--- src/rtl/bcd_serial_add_ctrl_if.sv ---
// -----------------------------------------------------------------------------
// bcd_serial_add_ctrl_if
//   Bundle of the request/result bus and the shared digit-adder bus used by
//   bcd_serial_add_ctrl.
//
//   Request/result side:
//     start     request pulse (sampled only while the controller is idle)
//     a, b      packed-BCD operands, digit 0 in bits [3:0]
//     op        1 = subtract A-B (present only when BCD_SUB_EN is defined)
//     busy      operation in progress
//     done      one-cycle completion pulse
//     sum       result digits, held until the next accepted start
//     cout      decimal carry out of the top digit (no-borrow flag when
//               subtracting)
//     err       some latched operand digit was above 9
//   Shared adder side:
//     da, db    digit pair presented to the adder
//     dcin      carry into the adder
//     dsum      digit sum returned by the adder (combinational)
//     dcout     decimal carry returned by the adder
//
//   Modports: master = requester, slave = controller, adder = digit cell.
//   Optional feature macro: BCD_SUB_EN.
// -----------------------------------------------------------------------------
interface bcd_serial_add_ctrl_if #(
   parameter int DIGITS = 4
);
   logic                  start;
   logic [4*DIGITS-1:0]   a;
   logic [4*DIGITS-1:0]   b;
`ifdef BCD_SUB_EN
   logic                  op;
`endif
   logic                  busy;
   logic                  done;
   logic [4*DIGITS-1:0]   sum;
   logic                  cout;
   logic                  err;
   logic [3:0]            da;
   logic [3:0]            db;
   logic                  dcin;
   logic [3:0]            dsum;
   logic                  dcout;

`ifdef BCD_SUB_EN
   modport master (output start, a, b, op, input busy, done, sum, cout, err);
   modport slave  (input start, a, b, op, output busy, done, sum, cout, err,
                   output da, db, dcin, input dsum, dcout);
`else
   modport master (output start, a, b, input busy, done, sum, cout, err);
   modport slave  (input start, a, b, output busy, done, sum, cout, err,
                   output da, db, dcin, input dsum, dcout);
`endif
   modport adder  (input da, db, dcin, output dsum, dcout);
endinterface

--- src/rtl/bcd_serial_add_ctrl.sv ---
// -----------------------------------------------------------------------------
// bcd_serial_add_ctrl
//   Multi-digit BCD add built around one external single-digit BCD adder.
//   Operands are latched on start; one digit pair per clock is sent to the
//   shared adder, least-significant digit first, with the decimal carry
//   rippled through an internal register. Completion is a one-cycle done
//   pulse; sum/cout/err are held until the next accepted start.
//
//   Ports:
//     clk    system clock, rising edge
//     rst_n  synchronous reset, active-low
//     bus    bcd_serial_add_ctrl_if.slave (request/result + shared adder)
//
//   Parameters:
//     DIGITS  number of BCD digits per operand (>= 1)
//     IDXW    digit index width, 2**IDXW >= DIGITS
//
//   Optional feature macro: BCD_SUB_EN -- adds bus.op; op=1 computes A-B by
//   ten's complement (nine's complement of B digits, initial carry 1).
// -----------------------------------------------------------------------------
module bcd_serial_add_ctrl #(
   parameter int DIGITS = 4,
   parameter int IDXW   = 2
) (
   input  logic                   clk,
   input  logic                   rst_n,
   bcd_serial_add_ctrl_if.slave   bus
);

   localparam int W = 4 * DIGITS;

   typedef enum logic [1:0] {
      IDLE = 2'd0,
      RUN  = 2'd1,
      DONE = 2'd2
   } state_t;

   state_t            state;
   state_t            state_nxt;

   logic [W-1:0]      a_r;
   logic [W-1:0]      b_r;
   logic [W-1:0]      sum_r;
   logic [IDXW-1:0]   idx;
   logic              carry;
   logic              cout_r;
   logic              err_r;
   logic              op_r;

   logic              last_digit;
   logic              in_run;
   logic [3:0]        a_dig;
   logic [3:0]        b_dig;
   logic [3:0]        b_eff;
   logic              op_in;
   logic              start_err;

   // True if any digit of a packed-BCD word is not a decimal digit.
   function automatic logic has_invalid(input logic [W-1:0] v);
      logic bad;
      bad = 1'b0;
      for (int i = 0; i < DIGITS; i++) begin
         if (v[4*i +: 4] > 4'd9) bad = 1'b1;
      end
      return bad;
   endfunction

`ifdef BCD_SUB_EN
   assign op_in = bus.op;
`else
   assign op_in = 1'b0;
`endif

   assign start_err  = has_invalid(bus.a) | has_invalid(bus.b);
   assign last_digit = (idx == IDXW'(DIGITS - 1));
   assign in_run     = (state == RUN);
   assign a_dig      = a_r[4*int'(idx) +: 4];
   assign b_dig      = b_r[4*int'(idx) +: 4];

   // Nine's complement of the B digit when subtracting; an invalid digit has
   // no meaningful complement, so 0 is sent and err reports the operation.
   always_comb begin
      b_eff = b_dig;
      if (op_r) begin
         b_eff = (b_dig > 4'd9) ? 4'd0 : 4'd9 - b_dig;
      end
   end

   // ---------------------------------------------------------------- FSM
   always_ff @(posedge clk) begin
      if (!rst_n) state <= IDLE;
      else        state <= state_nxt;
   end

   // NOTE: every signal assigned in a combinational block gets a default
   // before the case statement, so no path leaves it unassigned (no latch).
   always_comb begin
      state_nxt = state;
      unique case (state)
         IDLE:    if (bus.start) state_nxt = RUN;
         RUN:     if (last_digit) state_nxt = DONE;
         DONE:    state_nxt = IDLE;
         default: state_nxt = IDLE;
      endcase
   end

   // ---------------------------------------------------------------- datapath
   // NOTE: all registered state uses non-blocking assignments so every
   // register sees the pre-edge values of the others, independent of order.
   // NOTE: the operand latches are a handful of flops, not a memory array, so
   // they are reset with everything else and never leak a stale value.
   always_ff @(posedge clk) begin
      if (!rst_n) begin
         a_r    <= '0;
         b_r    <= '0;
         sum_r  <= '0;
         idx    <= '0;
         carry  <= 1'b0;
         cout_r <= 1'b0;
         err_r  <= 1'b0;
         op_r   <= 1'b0;
      end else begin
         unique case (state)
            IDLE: begin
               if (bus.start) begin
                  a_r   <= bus.a;
                  b_r   <= bus.b;
                  op_r  <= op_in;
                  idx   <= '0;
                  // Subtraction is A + (nines' complement of B) + 1.
                  carry <= op_in;
                  err_r <= start_err;
               end
            end
            RUN: begin
               sum_r[4*int'(idx) +: 4] <= bus.dsum;
               carry                   <= bus.dcout;
               if (last_digit) begin
                  cout_r <= bus.dcout;
                  idx    <= '0;
               end else begin
                  idx    <= idx + IDXW'(1);
               end
            end
            default: ;
         endcase
      end
   end

   // ---------------------------------------------------------------- outputs
   assign bus.busy = (state != IDLE);
   assign bus.done = (state == DONE);
   assign bus.sum  = sum_r;
   assign bus.cout = cout_r;
   assign bus.err  = err_r;
   assign bus.da   = in_run ? a_dig : 4'd0;
   assign bus.db   = in_run ? b_eff : 4'd0;
   assign bus.dcin = in_run & carry;

endmodule
--- src/flat_wrapper.sv ---
// flat-port wrapper written by rule: the top's interface ports become plain ports
module bcd_serial_add_ctrl_flat 
#(
   parameter int DIGITS = 4,
   parameter int IDXW   = 2
)
  (clk, rst_n, bus_start, bus_a, bus_b, bus_busy, bus_done, bus_sum, bus_cout, bus_err, bus_da, bus_db, bus_dcin, bus_dsum, bus_dcout);
  bcd_serial_add_ctrl_if #(.DIGITS(DIGITS)) bus_i ();
  input  logic clk;
  input  logic rst_n;
  input wire logic [$bits(bus_i.start)-1:0] bus_start;
  input wire logic [$bits(bus_i.a)-1:0] bus_a;
  input wire logic [$bits(bus_i.b)-1:0] bus_b;
  output wire logic [$bits(bus_i.busy)-1:0] bus_busy;
  output wire logic [$bits(bus_i.done)-1:0] bus_done;
  output wire logic [$bits(bus_i.sum)-1:0] bus_sum;
  output wire logic [$bits(bus_i.cout)-1:0] bus_cout;
  output wire logic [$bits(bus_i.err)-1:0] bus_err;
  output wire logic [$bits(bus_i.da)-1:0] bus_da;
  output wire logic [$bits(bus_i.db)-1:0] bus_db;
  output wire logic [$bits(bus_i.dcin)-1:0] bus_dcin;
  input wire logic [$bits(bus_i.dsum)-1:0] bus_dsum;
  input wire logic [$bits(bus_i.dcout)-1:0] bus_dcout;
  assign bus_i.start = bus_start;
  assign bus_i.a = bus_a;
  assign bus_i.b = bus_b;
  assign bus_busy = bus_i.busy;
  assign bus_done = bus_i.done;
  assign bus_sum = bus_i.sum;
  assign bus_cout = bus_i.cout;
  assign bus_err = bus_i.err;
  assign bus_da = bus_i.da;
  assign bus_db = bus_i.db;
  assign bus_dcin = bus_i.dcin;
  assign bus_i.dsum = bus_dsum;
  assign bus_i.dcout = bus_dcout;
  bcd_serial_add_ctrl #(.DIGITS(DIGITS), .IDXW(IDXW)) u_core (.clk(clk), .rst_n(rst_n), .bus(bus_i));
endmodule
--- config.mk ---
export PLATFORM = asap7
export DESIGN_NAME = bcd_serial_add_ctrl_flat
export DESIGN_NICKNAME = d
export VERILOG_FILES = /design/src/rtl/bcd_serial_add_ctrl_if.sv /design/src/rtl/bcd_serial_add_ctrl.sv /design/src/flat_wrapper.sv
export SDC_FILE = /design/constraint.sdc
export NUM_CORES = 1
export LEC_CHECK = 0
export CORE_ASPECT_RATIO = 1.75
export CORE_MARGIN = 1.5
export CORE_UTILIZATION = 57
export CORNER = WC
export DETAILED_ROUTE_END_ITERATION = 8
export DONT_BUFFER_PORTS = 1
export PLACE_DENSITY = 0.78
export SLEW_MARGIN = 0
export SYNTH_ARGS = -nofsm -noshare
export SYNTH_HDL_FRONTEND = slang
export SYNTH_SLANG_ARGS = --single-unit
--- constraint.sdc ---
# times in ps, capacitances in fF
create_clock -name clk -period 310 [get_ports clk]
set_input_delay 62 -clock clk [delete_from_list [all_inputs] [get_ports clk]]
set_output_delay 62 -clock clk [all_outputs]
set_load 0.5 [all_outputs]
Yosys cells after proc, flatten, opt, wreduce, memory -nomap -nowiden
Index checks and enable logic that the tools add are counted.

Add/sub/neg operators: 2. Magnitude comparators: 8. Eq/ne operators: 5. Shift operators: 4. Multiplexer cells: 19. Bitwise logic cells: 2. Reductions and logical operators: 7.

Operators by type and width (count): 4-bit negator with 33-bit output (1); 4-bit by 33-bit variable shift with 16-bit output (first input constant) (1); 4-bit by 33-bit indexed part select with 16-bit output (1); 4-bit > comparator (second input constant) (8); 16-bit by 5-bit indexed part select with 4-bit output (2); 16-bit bitwise mux (1); 1-bit 2-to-1 mux (9); 2-bit 2-to-1 mux (4); 4-bit 2-to-1 mux (2); 2-bit case mux with 2 select lines (2); 2-bit AND reduction (4); 2-bit == test (second input constant) (2); 2-bit nonzero test (2); 2-bit by 1-bit adder with 2-bit output (second input constant) (1); 2-bit by 1-bit == test with 1-bit output (second input constant) (1); 2-bit zero test (1); 2-bit by 1-bit != test with 1-bit output (second input constant) (1); 2-bit != test (second input constant) (1); 1-bit case mux with 2 select lines (1); 1-bit bitwise AND (1); 1-bit OR (1).

Register bits: 55. Bits of input ports: 40. Output and inout port bits: 29. Logic and storage cells: 55.

Logic depth before layout (Yosys ltp)
Gate-level depths: netlist (run 1).

Depth in word-level cells: 6. Gate-level depth with buffers: 8. Depth with buffers taken out: 4.

Worst setup path after synthesis (run 1)
Ideal clock, no wire load.

Path type: register -> output. Start point: register u_core.idx[1]. End point: output bus_db[1]. Arrival time: 279.1 ps. Required time: 248.0 ps. Path slack: -31.1 ps. Stages on the path, launching flop included: 6. Buffers on the path: 2. Path through: DFFHQNx1 -> BUFx3 -> BUFx2 -> NAND2x1 -> OA211x2 -> OA21x2.

Longest elaborated chain between the ends: 2.

Ends and longest elaborated chain: from (decl) (RTL line bcd_serial_add_ctrl.sv:44) `logic [IDXW-1:0] idx;`; from (signal assigned) (RTL line bcd_serial_add_ctrl.sv:142) `idx <= idx + IDXW'(1);`; 16-bit by 5-bit indexed part select with 4-bit output (RTL line bcd_serial_add_ctrl.sv:78) `assign b_dig = b_r[4*int'(idx) +: 4];`; 4-bit 2-to-1 mux (RTL line bcd_serial_add_ctrl.sv:157) `assign bus.db = in_run ? b_eff : 4'd0;`; to (decl) (RTL line flat_wrapper.sv:20) `output wire logic [$bits(bus_i.db)-1:0] bus_db;`.

No other way between the ends.

Final worst setup path (run 1)
Start point: register u_core.idx[1]. End point: output bus_db[0].

The elaborated chain is that of the path after synthesis.

==> impl_metrics.py, run 1 <==
metrics = {
    "synthesis": {
        "avgSynthCellArea_um2": 0.1236,
        "yosys-top-cells-area": "DFFHQNx1 38%, OA211x2 18%, NAND2x1 10%",
        "synth_warnings": 1,
        "async_flop_share": 0,
        "yosys.area_share.simple": 0.1748,
        "ys.flop_type": "DFFHQNx1",
        "synth_commonest_cells": "66 x OA211x2, 55 x DFFHQNx1, 51 x BUFx2",
        "ys_seq_elements": 55,
        "synth.yosys.seq_area_share": 0.3784,
        "synthAdderAreaFrac": 0,
        "synth_compound_area_frac": 0.2415,
        "syn_nets": 383,
        "synth_comb_area_leader": "compound AO/OA/AOI/OAI gates",
        "synthDistinctLibCells": 20,
        "netlist_area_um2": 42.38,
        "netlist.top_cell.by_area": "DFFHQNx1",
        "synth_cells": 343,
        "synth_top_area_frac": 0.3784,
        "synth.most_common_cell": "OA211x2",
        "synth_xor_area_frac": 0,
    },
    "power_and_ir_drop": {
        "p_int_mw": 0.2639,
        "swShare": 0.2593,
        "p_switching_mw": 0.09261,
        "power_density_mw_per_mm2": 7650,
        "leakagePower_nw": 609.9,
        "power_frac_comb": 0.223,
        "finalPower_mw": 0.3572,
        "sequentialPowerShare": 0.523,
        "vdd_drop_max_mv": 2.903,
        "clock_power_share": 0.254,
    },
    "setup_path": {
        "cpMaxStageDelayCell": "DFFHQNx2",
        "reg2reg_slack_ps": -56,
        "path_cells": "BUFx6f, NAND2x1, OA211x2, OA21x2",
        "r2r-end": "u_core.bus.sum[15]",
        "cp_top_family": "flip-flops",
        "critical-path-max-stage-delay_ps": 102,
        "crit_type": "flip-flop to output port",
        "cp_max_fo": 18,
        "crit_buf_inv": 1,
        "reg2regPathDepth": 6,
        "crit_path_end_kind": "output port",
        "cp_data_required_time_ps": 248,
        "worstReg2RegStart": "u_core.idx[1]",
        "worstPathArrival_ps": 350,
        "startpoint_type": "flip-flop",
    },
    "route": {
        "drt-initial-drc-count": 95,
        "viasPerCell": 6.747,
        "route.detailed.drc": 0,
        "wl_per_cell_um": 2.095,
        "route.antenna.remaining_nets": 0,
        "routed_wl_um": 886,
        "dr.pass1.iters": 4,
        "vias": 2854,
    },
    "cts": {
        "max-clock-path-buffers": 2,
        "clk_latency_ps": 86,
        "cts_num_sinks": 55,
        "cts.clk_slew.worst_paths_ps": 44,
        "cts_made_buffers": 5,
        "cts_tree": "built",
        "root_buffer": "BUFx4",
        "h-tree-depth": 2,
    },
    "grt": {
        "grt_overflow": 0,
        "grt_max_degree": 50,
        "grt_first_pass_wirelength_mm": 1.301,
        "grt_util_all_layers": 0.07550,
        "grt_pass1_vias": 2614,
    },
    "sta": {
        "worst_slack_ps": -102.4,
        "final.min_clock_period_ps": 412.4,
        "worst_pin_slew_ps": 129.5,
        "post-route-period-util": 1.330,
        "finalHoldViolCount": 0,
        "setup_viol": 58,
        "fmax_mhz": 2425,
        "relSlewSlack": 0.5954,
        "skew_ps": 6.208,
        "grt_setup_unrepaired": "true",
        "slew_violations": 0,
    },
    "die": {
        "die_w_um": 9.518,
        "io_pins": 69,
        "coreArea_um2": 71.73,
        "rows": 41,
        "die_y_um": 14.41,
        "initial_core_util": 0.5908,
        "dieArea_um2": 137.1,
    },
    "placement": {
        "placed_area_um2": 40.14,
        "place.gp.congestion": 0.5515,
        "place_ws_ps": -18.15,
        "numPortBuffers": 0,
        "place_hpwl_um": 601,
    },
    "cells_and_area": {
        "fillers": 330,
        "drive_above_1_share": 0.5601,
        "diodes": 0,
        "stdcell_area_um2": 46.69,
        "area_growth_pct": 10.15,
        "nets": 380,
    },
    "hold_path": {
        "min_to": "u_core.carry",
        "worstHoldStart": "bus_dcout",
        "hold_path_depth": 2,
        "hold_path.class": "primary input to flip-flop",
    },
    "outcome": {
        "outcome": "finished, violations left",
        "violations": "negative setup slack",
    },
    "run": {
        "drv_cap": 0,
    },
}
-- flip-flops by register name, indices dropped and copies added, names as in the netlist --
| signal | cells |
|---|---|
| u_core.bus.sum | 16 |
| u_core.carry | 1 |
| u_core.a_r | 16 |
| u_core.b_r | 16 |
| u_core.state | 2 |
| u_core.bus.cout | 1 |
| u_core.idx | 2 |
| u_core.bus.err | 1 |
-- timing repair --
item / CTS / global route
hold buffers: 22 / 4
cloned: 3 / 2
endpoints found under the setup margin: 35 / 59
resized for setup: 41 / 26
pin swaps: 11 / 39
hold endpoints to repair: 38 / 27
setup buffers: 7 / 3
-- logic make-up after synthesis --
group	after synthesis
flops	55
compound gates	91
simple gates	83
buf+inv	114
-- cells in the final DEF, fill, tap and decap left out, types with 2 or more instances in the layout --
cell type and instances:
OR3x1 16, BUFx3 10, AO21x1 2, BUFx6f 15, BUFx4 5, BUFx12f 4
OA21x2 22, OR3x2 2, NAND2x1 34, INVx1 37, AND2x4 2, DFFHQNx1 54
INVx2 3, OA211x2 66, NAND2x2 17, AND2x2 3, OR4x1 2, BUFx4f 2
BUFx2 34
-- worst max-delay path by stage --
| stage | startpoint | to | slack, ps | cells past startpoint |
|---|---|---|---|---|
| 2_1_floorplan | u_core.state[0] | u_core.b_r[0] | -28 | 8 |
| 3_3_place_gp | u_core.idx[1] | bus_da[2] | -15 | 4 |
| 3_5_place_dp | u_core.idx[1] | bus_da[2] | -18 | 4 |
| 4_1_cts | u_core.idx[1] | bus_db[1] | -102 | 4 |
| 5_1_grt | u_core.idx[1] | bus_db[3] | -113 | 4 |
| 6_report | u_core.idx[1] | bus_db[0] | -102 | 4 |
-- stage by stage --
step | utilization | hold WS [ps] | instances | setup TNS [ps]
CTS | 0.6248 | 0.4849 | 415 | -1678
global route | 0.6508 | 3.554 | 423 | -2716
global placement | 0.5596 | 75.53 | 375 | -136.6
finish | 0.6508 | 9.170 | 423 | -2325
floorplan | - | 106.4 | 343 | -766.6
detailed placement | 0.5596 | 75.84 | 375 | -159.4
-- cell type report --
class | instances | area [um2] | area share
Sequential cell | 55 | 16.05 | 0.3438
Timing Repair Buffer | 64 | 6.707 | 0.1437
Clock buffer | 7 | 0.8311 | 0.01780
Inverter | 40 | 1.793 | 0.03841
Tap cell | 82 | 2.391 | 0.05122
Multi-Input combinational cell | 174 | 18.84 | 0.4035
Clock inverter | 1 | 0.07290 | 0.001562
-- worst register-to-register path, delay by kind of cell (launching register included) --
| kind | cells | stage delay, ps |
|---|---|---|
| AOI/OAI and AO/OA | 1 | 41 |
| buffers and inverters | 3 | 109 |
| and+or+nand+nor | 2 | 85 |
| DFF | 1 | 112 |
-- power groups by stage --
stage,clock network (mW),logic (mW),registers (mW)
5_1_grt,0.0961,0.0829,0.187
3_3_place_gp,0,0.0573,0.192
2_1_floorplan,0,0.0693,0.192
3_5_place_dp,0,0.0579,0.192
6_report,0.0907,0.0796,0.187
4_1_cts,0.0916,0.0717,0.186
-- metal layers --
metal  vias to the layer above  global-route usage  routed length, um
M7                           -                   0                  0
M6                           0                   0                  0
M5                           0             0.02999                 48
M4                          43             0.03323                 89
M3                         167              0.1664                474
M2                        1546              0.1366                274
M1                        1098                   -                  -
No activity file was read; power rests on OpenSTA's default activity.
==> run 2, diff against run 1 <==
Settings changed: BUFFER_PORTS_ARGS from default to -buffer_cell BUFx2_ASAP7_75t_R, CORE_UTILIZATION 57 to 50, DONT_BUFFER_PORTS 1 to default.
==> run 2 against run 1 <==
Compared with the run above: the run still ends with negative setup slack unresolved; highest routed layer unchanged; global-route usage fell by 0.50 points; utilization is 4.3 points lower; largest power group unchanged; worst setup slack got worse by 26 ps; critical path type unchanged; worst hold slack gained 11 ps.
==> impl_metrics.py, run 2 (synthesis gave the netlist of run 1 again) <==
metrics = {
    "outcome": {
        "outcome": "finished, violations left",
        "violations": "negative setup slack",
    },
    "placement": {
        "dp.cells": 451,
        "place_hpwl_um": 646.2,
        "place.gp.congestion": 0.5191,
        "place_ws_ps": -30.49,
        "numPortBuffers": 68,
    },
    "route": {
        "route.antenna.remaining_nets": 0,
        "route.detailed.drc": 0,
        "vias": 2907,
        "wl_m2_um": 287,
        "dr_wl_m4_um": 62,
        "routed_wl_um": 854,
        "dr.pass1.iters": 2,
        "wl_per_cell_um": 1.817,
        "viasPerCell": 6.185,
        "m3_length_um": 461,
        "drt-initial-drc-count": 83,
    },
    "power_and_ir_drop": {
        "p_switching_mw": 0.09106,
        "power_density_mw_per_mm2": 7044,
        "power_frac_comb": 0.246,
        "swShare": 0.2590,
        "sequentialPowerShare": 0.531,
        "clock_power_share": 0.223,
        "p_int_mw": 0.2598,
        "vdd_drop_max_mv": 2.718,
        "leakagePower_nw": 691.2,
    },
    "cts": {
        "clk_latency_ps": 85,
        "max-clock-path-buffers": 2,
        "cts_tree": "built",
        "cts_num_sinks": 55,
        "h-tree-depth": 2,
        "cts_made_buffers": 5,
        "cts.clk_slew.worst_paths_ps": 43,
        "root_buffer": "BUFx4",
        "cts-hold-fix-buffers": 0,
    },
    "setup_path": {
        "crit_path_end_kind": "output port",
        "critical-path-max-stage-delay_ps": 107,
        "cp_data_required_time_ps": 248,
        "cp_max_fo": 22,
        "cp_top_family": "flip-flops",
        "path_cells": "BUFx12f, NAND2x1, OA211x2, OA21x2, BUFx2",
        "worstPathArrival_ps": 377,
        "crit_type": "flip-flop to output port",
        "startpoint_type": "flip-flop",
        "path_depth": 5,
        "cpMaxStageDelayCell": "DFFHQNx2",
        "crit_buf_inv": 2,
        "reg2regPathDepth": 5,
    },
    "sta": {
        "post-route-period-util": 1.415,
        "worst_pin_slew_ps": 122.3,
        "setup_viol": 63,
        "grt_setup_unrepaired": "true",
        "relSlewSlack": 0.6177,
        "tns_ps": -2703,
        "fin_hold_ws_ps": 20.55,
        "worst_slack_ps": -128.7,
        "finalHoldViolCount": 0,
        "slew_violations": 0,
        "fmax_mhz": 2279,
        "skew_ps": 5.837,
        "final.min_clock_period_ps": 438.7,
    },
    "cells_and_area": {
        "stdcell_count": 470,
        "final-seq-area_um2": 16.05,
        "final_common_cell": "BUFx2",
        "diodes": 0,
        "nets": 421,
        "multiInputGateArea_um2": 18.71,
        "fillers": 430,
        "area_growth_pct": 17.75,
        "final_cell_mix": "75 x BUFx2, 66 x OA211x2, 54 x DFFHQNx1, 39 x INVx1, 37 x NAND2x1",
        "drive_above_1_share": 0.5942,
    },
    "die": {
        "initial_core_util": 0.5162,
        "rows": 44,
        "coreArea_um2": 82.11,
        "io_pins": 69,
        "die_w_um": 9.959,
        "die_y_um": 15.18,
        "dieArea_um2": 151.2,
    },
    "grt": {
        "grt_util_all_layers": 0.07047,
        "grt_first_pass_wirelength_mm": 1.368,
        "grt_max_degree": 24,
        "grt_pass1_vias": 2833,
        "grt_overflow": 0,
    },
    "hold_path": {
        "hold_path.class": "primary input to flip-flop",
        "hold_path_depth": 2,
    },
    "run": {
        "drv_cap": 0,
    },
}
-- run 2: worst register-to-register path, delay by kind of cell (launching register included) --
| family | cells | stage delay [ps] |
|---|---|---|
| and+or+nand+nor | 2 | 116 |
| AOI/OAI and AO/OA | 1 | 42 |
| DFF | 1 | 117 |
| buffers and inverters | 2 | 72 |
-- run 2: metal layers --
layer,track usage,part of all wire
M6,0,0
M3,0.1530,0.54
M2,0.1311,0.34
M5,0.03092,0.049
M4,0.02497,0.073
M7,0,0
-- run 2: power by group through the flow --
| stage | clock, mW | sequential, mW | combinational, mW |
|---|---|---|---|
| final | 0.0785 | 0.187 | 0.0864 |
| after global routing | 0.0835 | 0.187 | 0.0907 |
| after CTS | 0.0793 | 0.186 | 0.0795 |
| after detailed placement | 0 | 0.192 | 0.0729 |
| after global placement | 0 | 0.192 | 0.0721 |
| after floorplan | 0 | 0.192 | 0.0693 |
-- run 2: through the flow --
stage,power (mW),utilization,instance area (um2)
after floorplan,0.2610,-,42.70
after global placement,0.2644,0.5552,45.59
after detailed placement,0.2654,0.5552,45.59
after CTS,0.3445,0.5875,48.25
after global routing,0.3614,0.6078,49.91
final,0.3516,0.6078,49.91
-- run 2: final timing paths --
check            startpoint                  to  slack, ps
max           u_core.idx[1]           bus_db[0]       -129
min                bus_b[4]       u_core.b_r[4]         21
max reg2reg   u_core.idx[1]  u_core.bus.sum[10]        -55
min reg2reg  u_core.b_r[10]      u_core.b_r[10]        114
-- run 2: timing repair --
action                     CTS  global route
setup endpoints to repair   32            64
cloned                       2             0
resized for setup           37            34
setup buffers                7             4
pin swaps                   14            10
-- run 2: layout make-up --
class,count,area share
Clock buffer,8,0.01461
Multi-Input combinational cell,174,0.3748
Timing Repair Buffer,105,0.2019
Inverter,40,0.03564
Tap cell,88,0.05142
Sequential cell,55,0.3216
==> run 3, diff against run 2 <==
Settings changed: CORE_UTILIZATION 50 to 51, CTS_BUF_LIST from default to BUFx4_ASAP7_75t_R, PLACE_DENSITY 0.78 to 0.79.
Clock period 310 ps to 402 ps, I/O delays scaled along.
==> run 3 against run 2 <==
Compared with the run above: the flow still finishes with violations (negative setup slack); cell area down 8.8%; combinational power down 37%; clock power down 19%; utilization down 4.9 points; sequential share of layout area up 3.1 points; critical path type unchanged.
==> impl_metrics.py, run 3 (synthesis gave the netlist of run 1 again) <==
metrics = {
    "setup_path": {
        "critical-path-max-stage-delay_ps": 102,
        "startpoint_type": "flip-flop",
        "path_cells": "BUFx6f, NAND2x1, OA211x2, OA21x2, BUFx2",
        "crit_buf_inv": 2,
        "cpMaxStageDelayCell": "DFFHQNx2",
        "cp_max_fo": 17,
        "cp_data_required_time_ps": 322,
        "crit_type": "flip-flop to output port",
        "cp_top_family": "flip-flops",
        "worstPathArrival_ps": 372,
        "crit_path_end_kind": "output port",
    },
    "route": {
        "wl_m2_um": 287,
        "dr_wl_m4_um": 65,
        "routed_wl_um": 805,
        "m3_length_um": 416,
        "route.antenna.remaining_nets": 0,
        "route.detailed.drc": 0,
        "drt-initial-drc-count": 119,
        "wl_per_cell_um": 1.793,
        "viasPerCell": 6.330,
        "highest_layer": "M5",
        "dr.pass1.iters": 2,
        "vias": 2842,
    },
    "run": {
        "drv_cap": 0,
    },
    "die": {
        "io_pins": 69,
        "coreArea_um2": 81.47,
        "rows": 44,
        "dieArea_um2": 148.9,
        "initial_core_util": 0.5202,
        "die_w_um": 9.891,
        "die_y_um": 15.06,
    },
    "cells_and_area": {
        "final_cell_mix": "69 x BUFx2, 66 x OA211x2, 53 x DFFHQNx1, 50 x NAND2x1, 38 x INVx1",
        "diodes": 0,
        "nets": 400,
        "drive_above_1_share": 0.5291,
        "stdcell_area_um2": 45.53,
        "final_common_cell": "BUFx2",
        "fillers": 442,
        "area_growth_pct": 7.430,
        "post-route-util": 0.5589,
    },
    "sta": {
        "skew_ps": 5.064,
        "worst_slack_ps": -49.99,
        "worst_pin_slew_ps": 148.3,
        "fin_hold_ws_ps": 37.96,
        "setup_viol": 8,
        "fmax_mhz": 2212,
        "slew_violations": 0,
        "final.min_clock_period_ps": 452.0,
        "grt_setup_unrepaired": "true",
        "relSlewSlack": 0.5366,
        "finalHoldViolCount": 0,
        "post-route-period-util": 1.124,
    },
    "cts": {
        "max-clock-path-buffers": 2,
        "cts.clk_slew.worst_paths_ps": 44,
        "h-tree-depth": 2,
        "cts_made_buffers": 5,
        "root_buffer": "BUFx4",
        "cts_tree": "built",
        "clk_latency_ps": 84,
        "cts_num_sinks": 55,
    },
    "hold_path": {
        "hold_path.class": "primary input to flip-flop",
    },
    "placement": {
        "place.gp.congestion": 0.5160,
        "place_hpwl_um": 605,
        "placed_area_um2": 44.08,
        "numPortBuffers": 68,
    },
    "grt": {
        "grt_util_all_layers": 0.06546,
        "grt_max_degree": 34,
        "grt_first_pass_wirelength_mm": 1.257,
        "grt_overflow": 0,
        "grt_pass1_vias": 2652,
    },
    "power_and_ir_drop": {
        "power_density_mw_per_mm2": 5732,
        "vdd_drop_max_mv": 1.702,
        "finalPower_mw": 0.2610,
        "leakagePower_nw": 584.7,
    },
    "outcome": {
        "outcome": "finished, violations left",
        "violations": "negative setup slack",
    },
}
[run 3: cell types whose count changed in the layout (fill, tap and decap cells not counted), moves of 2 or more]
cell,previous run,this run
NAND2x1,37,50
BUFx2,75,69
BUFx6f,18,5
OR3x1,16,18
OR3x2,2,0
INVx2,0,2
BUFx12f,5,0
NAND2x2,14,1
[run 3: routing by layer]
layer,GRT usage,vias up
M7,0,-
M3,0.1391,164
M4,0.02519,33
M2,0.1275,1507
M6,0,0
M1,-,1138
M5,0.02544,0
[run 3: layout make-up]
| class | count | area (um2) | share of cell area |
|---|---|---|---|
| Timing Repair Buffer | 84 | 6.634 | 0.1457 |
| Sequential cell | 55 | 16.07 | 0.3529 |
| Tap cell | 88 | 2.566 | 0.05636 |
| Clock buffer | 7 | 0.7144 | 0.01569 |
| Inverter | 40 | 1.779 | 0.03907 |
| Clock inverter | 1 | 0.07290 | 0.001601 |
| Multi-Input combinational cell | 174 | 17.70 | 0.3887 |
[run 3: path summary, 6_finish.rpt]
kind | startpoint | end | slack [ps] | depth (start not counted)
hold / removal | bus_b[4] | u_core.b_r[4] | 38 | 2
setup reg to reg | u_core.state[0] | u_core.b_r[14] | 24 | 5
hold reg to reg | u_core.a_r[8] | u_core.a_r[8] | 114 | 2
setup / recovery | u_core.idx[1] | bus_da[2] | -50 | 5
[run 3: power by group]
part | internal (mW) | switching [mW]
logic | 0.0301 | 0.0239
clock network | 0.0254 | 0.0378
registers | 0.138 | 0.00515
[run 3: repair_timing]
| action | in CTS | in global routing |
|---|---|---|
| hold buffers | 0 | 0 |
| pin swaps | 0 | 0 |
| gates cloned | 0 | 0 |
| setup endpoints to repair | 10 | 9 |
| setup buffers | 4 | 1 |
| gates resized for setup | 8 | 9 |
[run 3: per-stage QoR]
| stage | std cells | worst slack, ps | setup TNS (ps) |
|---|---|---|---|
| 2_1_floorplan | 343 | 42.49 | 0 |
| 3_3_place_gp | 437 | 40.49 | 0 |
| 3_5_place_dp | 437 | 38.94 | 0 |
| 4_1_cts | 448 | -50.42 | -399.0 |
| 5_1_grt | 449 | -62.92 | -490.5 |
| 6_report | 449 | -49.99 | -392.5 |
